===== config.mk =====
export PLATFORM = asap7
export DESIGN_NAME = turn_scheduler_flat
export DESIGN_NICKNAME = d
export VERILOG_FILES = /design/src/rtl/turn_scheduler_if.sv /design/src/rtl/turn_scheduler.sv /design/src/flat_wrapper.sv
export SDC_FILE = /design/constraint.sdc
export NUM_CORES = 1
export LEC_CHECK = 0
export BUFFER_PORTS_ARGS = -buffer_cell BUFx4_ASAP7_75t_R
export CAP_MARGIN = 20
export CELL_PAD_IN_SITES_DETAIL_PLACEMENT = 1
export CELL_PAD_IN_SITES_GLOBAL_PLACEMENT = 2
export CORE_AREA = 1 1 13 13.2
export CORNER = TC
export CTS_BUF_LIST = BUFx4_ASAP7_75t_R BUFx8_ASAP7_75t_R
export CTS_CLUSTER_DIAMETER = 8
export DETAILED_ROUTE_END_ITERATION = 16
export DIE_AREA = 0 0 14 14.2
export PLACE_DENSITY = 0.94
export SYNTH_ARGS = -nofsm -noshare
export SYNTH_HDL_FRONTEND = slang
export SYNTH_SLANG_ARGS = --single-unit

===== constraint.sdc =====
# times in ps, capacitances in fF
create_clock -name clk -period 740 [get_ports clk]
set_clock_uncertainty 10 [all_clocks]
set_input_delay 111 -clock clk [delete_from_list [all_inputs] [get_ports clk]]
set_output_delay 111 -clock clk [all_outputs]
set_load 1 [all_outputs]

===== src/rtl/turn_scheduler_if.sv =====
`default_nettype none
// turn_scheduler_if: button, question and checker signals shared between the game front end and turn_scheduler.
interface turn_scheduler_if;
  logic       start;
  logic       buzz_1p;
  logic       buzz_2p;
  logic [2:0] sel_1p;
  logic [2:0] sel_2p;
  logic       dec_1p;
  logic       dec_2p;
  logic       clr_1p;
  logic       clr_2p;
  logic       que_ok;
  logic [1:0] result;
  logic       next_q;
  logic [2:0] sel_out;
  logic       dec_out;
  logic       clr_out;
  logic [1:0] grant;
  logic [1:0] hp_1p;
  logic [1:0] hp_2p;
  logic [3:0] timer;
  logic [1:0] winner;
  logic [2:0] state;

  modport master (
    output start, buzz_1p, buzz_2p, sel_1p, sel_2p, dec_1p, dec_2p, clr_1p, clr_2p,
           que_ok, result,
    input  next_q, sel_out, dec_out, clr_out, grant, hp_1p, hp_2p, timer, winner, state
  );

  modport slave (
    input  start, buzz_1p, buzz_2p, sel_1p, sel_2p, dec_1p, dec_2p, clr_1p, clr_2p,
           que_ok, result,
    output next_q, sel_out, dec_out, clr_out, grant, hp_1p, hp_2p, timer, winner, state
  );
endinterface
`default_nettype wire


===== src/rtl/turn_scheduler.sv =====
`default_nettype none
// turn_scheduler: two-player buzz-in round sequencer with HP bookkeeping and answer countdown.
// Optional WRONG_LOCKOUT_EN: a player penalised for wrong/timeout sits out the next buzz round.
module turn_scheduler #(
  parameter int TICK_DIV   = 50000000,
  parameter int ANSWER_SEC = 9,
  parameter int HP_INIT    = 3,
  parameter int JUDGE_CYC  = 25000000
) (
  input wire              clk,
  input wire              rst,
  turn_scheduler_if.slave bus
);

  localparam int c_presc_w = (TICK_DIV > 1) ? $clog2(TICK_DIV) : 1;
  localparam int c_judge_w = (JUDGE_CYC > 1) ? $clog2(JUDGE_CYC) : 1;
  localparam logic [c_presc_w-1:0] c_presc_last = c_presc_w'(TICK_DIV - 1);
  localparam logic [c_judge_w-1:0] c_judge_last = c_judge_w'(JUDGE_CYC - 1);
  localparam logic [1:0] c_hp_init    = 2'(HP_INIT);
  localparam logic [3:0] c_answer_sec = 4'(ANSWER_SEC);
  localparam logic [1:0] c_none       = 2'b00;
  localparam logic [1:0] c_p1         = 2'b01;
  localparam logic [1:0] c_p2         = 2'b10;

  typedef enum logic [2:0] {
    S_IDLE     = 3'd0,
    S_WAIT_Q   = 3'd1,
    S_BUZZ     = 3'd2,
    S_ANSWER   = 3'd3,
    S_JUDGE    = 3'd4,
    S_GAMEOVER = 3'd5
  } state_t;

  state_t                 r_state;
  logic                   r_next_q;
  logic [1:0]             r_grant;
  logic [1:0]             r_hp_1p;
  logic [1:0]             r_hp_2p;
  logic [1:0]             r_winner;
  logic [3:0]             r_timer;
  logic                   r_tie_2p;
  logic [c_presc_w-1:0]   r_presc;
  logic [c_judge_w-1:0]   r_judge;

  logic [1:0] w_buzz;
  logic [1:0] w_grant;
  logic       w_correct;
  logic       w_wrong;
  logic       w_tick;
  logic       w_timeout;
  logic [2:0] w_sel;
  logic       w_dec;
  logic       w_clr;

  // Bit 0 is 1P and bit 1 is 2P, matching the one-hot GRANT encoding.
`ifdef WRONG_LOCKOUT_EN
  logic [1:0] r_lock;
  assign w_buzz = {bus.buzz_2p, bus.buzz_1p} & ~r_lock;
`else
  assign w_buzz = {bus.buzz_2p, bus.buzz_1p};
`endif

  assign w_correct = (bus.result == 2'b01);
  assign w_wrong   = (bus.result == 2'b10);
  assign w_tick    = (r_presc == c_presc_last);
  assign w_timeout = w_tick && (r_timer == 4'd1);

  always_comb begin
    w_grant = c_none;
    case (w_buzz)
      2'b01:   w_grant = c_p1;
      2'b10:   w_grant = c_p2;
      2'b11:   w_grant = r_tie_2p ? c_p2 : c_p1;
      default: w_grant = c_none;
    endcase
  end

  function automatic logic [1:0] dec_sat(input logic [1:0] hp);
    return (hp == 2'd0) ? 2'd0 : hp - 2'd1;
  endfunction

  always_ff @(posedge clk or posedge rst) begin
    if (rst) begin
      r_state  <= S_IDLE;
      r_next_q <= 1'b0;
      r_grant  <= c_none;
      r_hp_1p  <= c_hp_init;
      r_hp_2p  <= c_hp_init;
      r_winner <= c_none;
      r_timer  <= 4'd0;
      r_tie_2p <= 1'b0;
      r_presc  <= '0;
      r_judge  <= '0;
`ifdef WRONG_LOCKOUT_EN
      r_lock   <= 2'b00;
`endif
    end else begin
      r_next_q <= 1'b0;
      case (r_state)
        S_IDLE, S_GAMEOVER: begin
          if (bus.start) begin
            r_state  <= S_WAIT_Q;
            r_next_q <= 1'b1;
            r_hp_1p  <= c_hp_init;
            r_hp_2p  <= c_hp_init;
            r_winner <= c_none;
`ifdef WRONG_LOCKOUT_EN
            r_lock   <= 2'b00;
`endif
          end
        end
        S_WAIT_Q: begin
          if (bus.que_ok) r_state <= S_BUZZ;
        end
        S_BUZZ: begin
          if (w_grant != c_none) begin
            r_grant <= w_grant;
            if (&w_buzz) r_tie_2p <= ~r_tie_2p;
            r_state <= S_ANSWER;
            r_timer <= c_answer_sec;
            r_presc <= '0;
`ifdef WRONG_LOCKOUT_EN
            r_lock  <= 2'b00;
`endif
          end
        end
        S_ANSWER: begin
          if (w_tick) begin
            r_presc <= '0;
            r_timer <= r_timer - 4'd1;
          end else begin
            r_presc <= r_presc + c_presc_w'(1);
          end
          // A verdict arriving on the timeout edge wins over the timeout.
          if (w_correct) begin
            if (r_grant == c_p1) r_hp_2p <= dec_sat(r_hp_2p);
            else                 r_hp_1p <= dec_sat(r_hp_1p);
            r_state <= S_JUDGE;
            r_judge <= '0;
          end else if (w_wrong || w_timeout) begin
            if (r_grant == c_p1) r_hp_1p <= dec_sat(r_hp_1p);
            else                 r_hp_2p <= dec_sat(r_hp_2p);
`ifdef WRONG_LOCKOUT_EN
            r_lock  <= r_grant;
`endif
            r_state <= S_JUDGE;
            r_judge <= '0;
          end
        end
        S_JUDGE: begin
          if (r_judge == c_judge_last) begin
            r_grant <= c_none;
            if ((r_hp_1p == 2'd0) || (r_hp_2p == 2'd0)) begin
              r_state  <= S_GAMEOVER;
              r_winner <= (r_hp_1p != 2'd0) ? c_p1 : c_p2;
            end else begin
              r_state  <= S_WAIT_Q;
              r_next_q <= 1'b1;
            end
          end else begin
            r_judge <= r_judge + c_judge_w'(1);
          end
        end
        default: r_state <= S_IDLE;
      endcase
    end
  end

  // Only the granted player reaches the answer datapath, and only while answering.
  always_comb begin
    w_sel = 3'd0;
    w_dec = 1'b0;
    w_clr = 1'b0;
    if (r_state == S_ANSWER) begin
      if (r_grant == c_p1) begin
        w_sel = bus.sel_1p;
        w_dec = bus.dec_1p;
        w_clr = bus.clr_1p;
      end else if (r_grant == c_p2) begin
        w_sel = bus.sel_2p;
        w_dec = bus.dec_2p;
        w_clr = bus.clr_2p;
      end
    end
  end

  assign bus.sel_out = w_sel;
  assign bus.dec_out = w_dec;
  assign bus.clr_out = w_clr;
  assign bus.next_q  = r_next_q;
  assign bus.grant   = r_grant;
  assign bus.hp_1p   = r_hp_1p;
  assign bus.hp_2p   = r_hp_2p;
  assign bus.timer   = r_timer;
  assign bus.winner  = r_winner;
  assign bus.state   = r_state;

endmodule
`default_nettype wire


===== src/flat_wrapper.sv =====
// flat-port wrapper written by rule: the top's interface ports become plain ports
module turn_scheduler_flat 
#(
  parameter int TICK_DIV   = 50000000,
  parameter int ANSWER_SEC = 9,
  parameter int HP_INIT    = 3,
  parameter int JUDGE_CYC  = 25000000
)
  (clk, rst, bus_start, bus_buzz_1p, bus_buzz_2p, bus_sel_1p, bus_sel_2p, bus_dec_1p, bus_dec_2p, bus_clr_1p, bus_clr_2p, bus_que_ok, bus_result, bus_next_q, bus_sel_out, bus_dec_out, bus_clr_out, bus_grant, bus_hp_1p, bus_hp_2p, bus_timer, bus_winner, bus_state);
  turn_scheduler_if bus_i ();
  input wire clk;
  input wire rst;
  input wire logic [$bits(bus_i.start)-1:0] bus_start;
  input wire logic [$bits(bus_i.buzz_1p)-1:0] bus_buzz_1p;
  input wire logic [$bits(bus_i.buzz_2p)-1:0] bus_buzz_2p;
  input wire logic [$bits(bus_i.sel_1p)-1:0] bus_sel_1p;
  input wire logic [$bits(bus_i.sel_2p)-1:0] bus_sel_2p;
  input wire logic [$bits(bus_i.dec_1p)-1:0] bus_dec_1p;
  input wire logic [$bits(bus_i.dec_2p)-1:0] bus_dec_2p;
  input wire logic [$bits(bus_i.clr_1p)-1:0] bus_clr_1p;
  input wire logic [$bits(bus_i.clr_2p)-1:0] bus_clr_2p;
  input wire logic [$bits(bus_i.que_ok)-1:0] bus_que_ok;
  input wire logic [$bits(bus_i.result)-1:0] bus_result;
  output wire logic [$bits(bus_i.next_q)-1:0] bus_next_q;
  output wire logic [$bits(bus_i.sel_out)-1:0] bus_sel_out;
  output wire logic [$bits(bus_i.dec_out)-1:0] bus_dec_out;
  output wire logic [$bits(bus_i.clr_out)-1:0] bus_clr_out;
  output wire logic [$bits(bus_i.grant)-1:0] bus_grant;
  output wire logic [$bits(bus_i.hp_1p)-1:0] bus_hp_1p;
  output wire logic [$bits(bus_i.hp_2p)-1:0] bus_hp_2p;
  output wire logic [$bits(bus_i.timer)-1:0] bus_timer;
  output wire logic [$bits(bus_i.winner)-1:0] bus_winner;
  output wire logic [$bits(bus_i.state)-1:0] bus_state;
  assign bus_i.start = bus_start;
  assign bus_i.buzz_1p = bus_buzz_1p;
  assign bus_i.buzz_2p = bus_buzz_2p;
  assign bus_i.sel_1p = bus_sel_1p;
  assign bus_i.sel_2p = bus_sel_2p;
  assign bus_i.dec_1p = bus_dec_1p;
  assign bus_i.dec_2p = bus_dec_2p;
  assign bus_i.clr_1p = bus_clr_1p;
  assign bus_i.clr_2p = bus_clr_2p;
  assign bus_i.que_ok = bus_que_ok;
  assign bus_i.result = bus_result;
  assign bus_next_q = bus_i.next_q;
  assign bus_sel_out = bus_i.sel_out;
  assign bus_dec_out = bus_i.dec_out;
  assign bus_clr_out = bus_i.clr_out;
  assign bus_grant = bus_i.grant;
  assign bus_hp_1p = bus_i.hp_1p;
  assign bus_hp_2p = bus_i.hp_2p;
  assign bus_timer = bus_i.timer;
  assign bus_winner = bus_i.winner;
  assign bus_state = bus_i.state;
  turn_scheduler #(.TICK_DIV(TICK_DIV), .ANSWER_SEC(ANSWER_SEC), .HP_INIT(HP_INIT), .JUDGE_CYC(JUDGE_CYC)) u_core (.clk(clk), .rst(rst), .bus(bus_i));
endmodule

==> out/metrics.cfg, run 1 <==
[outcome]
status = finished, final reports clean

[worst_setup_path]
reg2reg_to = u_core.r_judge[18]
crit_path_end_kind = flop
critical_path_arrival_ps = 539
cp-start-kind = flop
rrSetupSlack_ps = 237
crit_fanout = 29
worstReg2RegStart = u_core.r_judge[2]
criticalPathCategory = reg2reg
worst-r2r-cell-count = 6
cp.required_ps = 776

[logic_synthesis]
synth_top_cell_area_share_pct = 40.8
synthAdderAreaFrac_pct = 0
yosysTopAreaCell = DFFASRHQNx1
synthDistinctLibCells = 37
syn_inst = 461
synth_ff_type = DFFASRHQNx1
synth_area_leaders = DFFASRHQNx1 41%, OAI21x1 5.2%, OA21x2 4.7%
synth_most_common_cell = DFFASRHQNx1
yosys.area_share.simple_pct = 25.3
syn_area_sq_um = 63.2
synth-compound-area-share_pct = 25.2
ys_seq_area_share_pct = 40.8
ys_warn_count = 1
syn_avg_cell_area_sq_um = 0.137
postSynth.asyncResetShare_pct = 100
synthXorXnorAreaFrac_pct = 1.27
synth_commonest_cells = 68 x DFFASRHQNx1, 55 x INVx1, 31 x AO21x1
synth_comb_area_leader = simple AND/OR/NAND/NOR gates
yosys_register_bits = 68

[finish]
synthToLayoutAreaGrowth_pct = 14.3
antenna_cells = 0
drive_gt1_share_pct = 24.5
final-seq-area_sq_um = 25.8
fin_nets = 572
fillCellCount = 977
multi_input_area_sq_um = 32.7
post-route-cell-area_sq_um = 72.3

[placed_design]
io_buffers = 38
hpwlAfterDp_um = 963
place_congestion = 0.528
place_ws_ps = 245
placement.cell_area_sq_um = 70.7

[route]
ant_nets = 0
wirelength_mm = 1.35
drt_first_pass_iters = 4
drt-m2-wl_um = 517
route.m3.wl_um = 710
drtIter0Drc = 116
viasPerCell = 7.33
wl_per_cell_um = 2.08
routed.top_layer = M5
drc = 0
via_count = 4745
dr_wl_m4_um = 74

[clock_tree]
tritoncts = built
cts.sinks = 68
cts_setup_buffers = 0
cts_resized = 0
cts_buffer_depth = 2
root_buffer = BUFx4
cts_hold_buf = 0
cts_max_level = 3
clk_pin_slew_ps = 23
cts_buffers = 9
worstSkewPairLatency_ps = 63

[timing]
worst_pin_slew_ps = 248
period_needed_ps = 503
hold_slack_ps = 50.1
relSlewSlack_pct = 22.5
final_max_slew_viol_count = 0
tns_ps = 0
rsz0062_at_grt = no
max_freq_mhz = 1990
worst_slack_ps = 237
period_share_pct = 67.9
final_hold_viol_count = 0
finalSetupViolCount = 0

[hold_path]
hold-path-endpoint = u_core.bus.grant[0]
hp-start = u_core.bus.grant[0]
min_path_cells = 1
hold_class = reg2reg

[die]
core_area_sq_um = 142
die_x_um = 14
start_util_pct = 44.6
ioPinCount = 39
rows = 44
die_h_um = 14.2
dieArea_sq_um = 199

[global_routing]
grt.overflow.total = 0
grt_max_degree = 36
grt_pass1_wl_mm = 2.17
grtUsageTotal_pct = 8.53
grt_pass1_vias = 4467

[power]
combPwrFrac_pct = 49.2
sw_frac_of_total_pct = 43.0
power.density_nw_per_um2 = 5150
internal-power_uw = 212
clockPowerShare_pct = 19.4
seqPwrFrac_pct = 31.4
switching_power_uw = 160
p_leak_nw = 53.2
irDropWorstVdd_mv = 1.61

[run]
maxCapViolCount = 0

kinds of logic after synthesis:
logic type                after synthesis
and+or+nand+nor                       166
AOI/OAI and AO/OA                     139
buffers and inverters                  82
DFF                                    68
xor gates and xnor gates                5
other                                   1
registers in the layout (all words and copies together) (netlist names):
register           cells
u_core.bus.state       3
u_core.r_presc        26
u_core.bus.timer       4
u_core.r_judge        25
u_core.bus.hp_2p       2
u_core.bus.winner      2
u_core.r_tie_2p        1
u_core.bus.next_q      1
u_core.bus.hp_1p       2
u_core.bus.grant       2
cells in the final DEF (no fill, tap or decap), types with 5 or more instances in the layout:
master,instances
BUFx4,52
AO22x1,5
NOR3x1,5
NAND2x1,24
OR5x1,11
OR2x2,16
AND4x1,8
AND3x1,17
AOI21x1,11
NOR2x1,13
AO21x1,31
XNOR2x2,5
OR4x1,19
INVx1,54
AO221x1,15
TIEHIx1,68
OA21x2,29
AND2x2,16
OR3x1,28
OAI21x1,28
DFFASRHQNx1,68
worst max-delay path: stages (launching register included):
cell and delay (ps):
DFFASRHQNx1 80, OR4x1 65, OR3x1 41, OR4x1 65, NAND2x1 127, AO221x1 64
OA21x2 24
metrics by stage:
step / std cells / power, mW / util (%)
2_1_floorplan: 528 / 0.273 / -
3_3_place_gp: 630 / 0.298 / 49.8
3_5_place_dp: 631 / 0.302 / 49.9
4_1_cts: 647 / 0.374 / 51.0
5_1_grt: 647 / 0.388 / 51.0
6_report: 647 / 0.372 / 51.0
final cells by class:
type / instances / share of cell area [%]
Tap cell: 88 / 3.55
Multi-Input combinational cell: 310 / 45.2
Tie cell: 68 / 4.11
Clock buffer: 14 / 1.98
Clock inverter: 2 / 0.182
Timing Repair Buffer: 42 / 5.93
Sequential cell: 68 / 35.7
Inverter: 55 / 3.35
power groups by stage:
| stage | clock network (mW) | registers (mW) | logic [mW] |
|---|---|---|---|
| 2_1_floorplan | 0 | 0.111 | 0.162 |
| 4_1_cts | 0.0732 | 0.117 | 0.183 |
| 3_3_place_gp | 0 | 0.118 | 0.180 |
| 3_5_place_dp | 0 | 0.119 | 0.183 |
| 6_report | 0.0720 | 0.117 | 0.183 |
| 5_1_grt | 0.0768 | 0.118 | 0.192 |
metal layers:
layer	up-vias	track usage (%)
M7	-	0
M6	0	0
M5	0	2.53
M4	53	1.58
M3	228	18.3
M2	2695	19.0
M1	1769	-
how the worst max path moves through the flow:
stage,start,cells after the start,end
6_report,u_core.r_judge[2],6,u_core.r_judge[18]
4_1_cts,u_core.r_judge[2],6,u_core.r_judge[18]
3_5_place_dp,u_core.r_judge[2],6,u_core.r_judge[10]
5_1_grt,u_core.r_judge[2],6,u_core.r_judge[17]
3_3_place_gp,u_core.r_judge[2],6,u_core.r_judge[18]
2_1_floorplan,rst,1,u_core.bus.hp_1p[0]
(Power assumes the default switching activity.)
==> run 2: changes to the inputs <==
--- a/config.mk
+++ b/config.mk
@@ -9,13 +9,13 @@
 export CAP_MARGIN = 20
 export CELL_PAD_IN_SITES_DETAIL_PLACEMENT = 1
 export CELL_PAD_IN_SITES_GLOBAL_PLACEMENT = 2
-export CORE_AREA = 1 1 13 13.2
+export CORE_AREA = 1 1 13.4 13.6
 export CORNER = TC
 export CTS_BUF_LIST = BUFx4_ASAP7_75t_R BUFx8_ASAP7_75t_R
 export CTS_CLUSTER_DIAMETER = 8
 export DETAILED_ROUTE_END_ITERATION = 16
-export DIE_AREA = 0 0 14 14.2
-export PLACE_DENSITY = 0.94
+export DIE_AREA = 0 0 14.4 14.6
+export PLACE_DENSITY = 0.89
 export SYNTH_ARGS = -nofsm -noshare
 export SYNTH_HDL_FRONTEND = slang
 export SYNTH_SLANG_ARGS = --single-unit
==> constraint.sdc (replaced) <==
# times in ps, capacitances in fF
create_clock -name clk -period 466 [get_ports clk]
set_clock_uncertainty 10 [all_clocks]
set_input_delay 69.9 -clock clk [delete_from_list [all_inputs] [get_ports clk]]
set_output_delay 69.9 -clock clk [all_outputs]
set_load 1 [all_outputs]
==> run 2 against run 1 <==
Compared with the run above: via count fell by 1.6%; worst hold slack got worse by 19 ps; wire length is 0.52% lower; flip-flop and latch count stayed put; critical path depth grew 1; cell count grew 2.0%; worst setup slack worse by 170 ps; critical path type unchanged.
==> out/metrics.cfg, run 2 (synthesis gave the netlist of run 1 again) <==
[outcome]
status = finished, final reports clean

[die]
start_util_pct = 41.2
dieArea_sq_um = 210
core_area_sq_um = 154
rows = 46
die_h_um = 14.6
die_x_um = 14.4
ioPinCount = 39

[finish]
most-common-layout-cells = 68 x DFFASRHQNx1, 68 x TIEHIx1, 54 x INVx1
post-route-cell-area_sq_um = 73.5
fin_util_pct = 47.9
top_register = u_core.r_presc
fin_nets = 582
synthToLayoutAreaGrowth_pct = 16.3
fin_cells = 660
largest_register_ffs = 26
antenna_cells = 0
drive_gt1_share_pct = 25.7

[route]
drc = 0
wirelength_mm = 1.34
dr_wl_m4_um = 67
wl_per_cell_um = 2.03
via_count = 4667
drt-m2-wl_um = 516
drtIter0Drc = 147
ant_nets = 0
viasPerCell = 7.07
drt_first_pass_iters = 4
route.m3.wl_um = 710

[global_routing]
grt.overflow.total = 0
grt_pass1_wl_mm = 2.17
grt_use_m3_pct = 17.3
grt_max_degree = 42
m2_usage_pct = 16.7
use_m4_pct = 1.74
grt_pass1_vias = 4554
busiest_layer = M3
grtUsageTotal_pct = 7.91

[placed_design]
dp.cells = 645
io_buffers = 38
placement.cell_area_sq_um = 71.8
hpwlAfterDp_um = 985
place_congestion = 0.555

[clock_tree]
root_buffer = BUFx4
worstSkewPairLatency_ps = 63
clk_pin_slew_ps = 21
cts_buffer_depth = 2
tritoncts = built
cts_setup_buffers = 0
cts_resized = 0
cts.sinks = 68
cts_hold_buf = 0
cts_max_level = 3
cts_buffers = 9

[timing]
final_hold_viol_count = 0
rsz0062_at_grt = no
tns_ps = 0
max_freq_mhz = 2490
finalSetupViolCount = 0
relSlewSlack_pct = 56.1
period_needed_ps = 401
final_max_slew_viol_count = 0
worst_pin_slew_ps = 140
period_share_pct = 86.1

[worst_setup_path]
reg2reg_to = u_core.r_presc[25]
worstReg2RegStart = u_core.r_presc[2]
cp-start-kind = flop
crit_path_end_kind = flop
rrSetupSlack_ps = 65
cp.required_ps = 500
criticalPathCategory = reg2reg
worst-r2r-cell-count = 7
critical_path_arrival_ps = 435
crit_fanout = 7

[hold_path]
hold_class = in2async

[run]
maxCapViolCount = 0

[power]
power.density_nw_per_um2 = 8260
total_power_uw = 607
p_leak_nw = 55.3
irDropWorstVdd_mv = 2.28

-- run 2: stage by stage --
step                hold slack (ps)  setup WS, ps
global route                   30.0          54.8
floorplan                      47.0          88.7
finish                         31.4          64.9
CTS                            29.7          66.5
global placement               49.3          69.5
detailed placement             50.2          64.4
-- run 2: worst max path at each step --
stage	startpoint	endpoint	slack, ps
final	u_core.r_presc[2]	u_core.r_presc[25]	65
after CTS	u_core.r_presc[2]	u_core.r_presc[25]	66
after floorplan	u_core.r_presc[2]	u_core.r_presc[25]	89
after detailed placement	u_core.r_presc[2]	u_core.r_presc[25]	64
after global routing	u_core.r_presc[2]	u_core.r_presc[25]	55
after global placement	u_core.r_presc[2]	u_core.r_presc[25]	70
-- run 2: final cells by class --
| class | count | area, sq um |
|---|---|---|
| Clock buffer | 14 | 1.65 |
| Tie cell | 68 | 2.97 |
| Fill cell | 1012 | 80.1 |
| Inverter | 55 | 2.42 |
| Sequential cell | 68 | 25.8 |
| Multi-Input combinational cell | 310 | 32.7 |
| Clock inverter | 1 | 0.0729 |
| Timing Repair Buffer | 52 | 5.22 |
| Tap cell | 92 | 2.68 |
-- run 2: layer usage --
metal | up-vias | part of all wire [%]
M4 | 47 | 5.0
M1 | 1788 | -
M3 | 189 | 53
M2 | 2643 | 39
M6 | 0 | 0
M5 | 0 | 3.3
M7 | - | 0
-- run 2: critical path, stage by stage (launching register included) --
cell,delay (ps)
DFFASRHQNx1,84
OR5x1,62
BUFx3,29
OR4x2,56
OR3x2,49
OR4x1,47
OR3x1,35
OAI21x1,9
-- run 2: power breakdown --
group,switching [mW],internal (mW)
clock network,0.0595,0.0644
registers,0.0283,0.150
logic,0.167,0.137
total,0.255,0.352
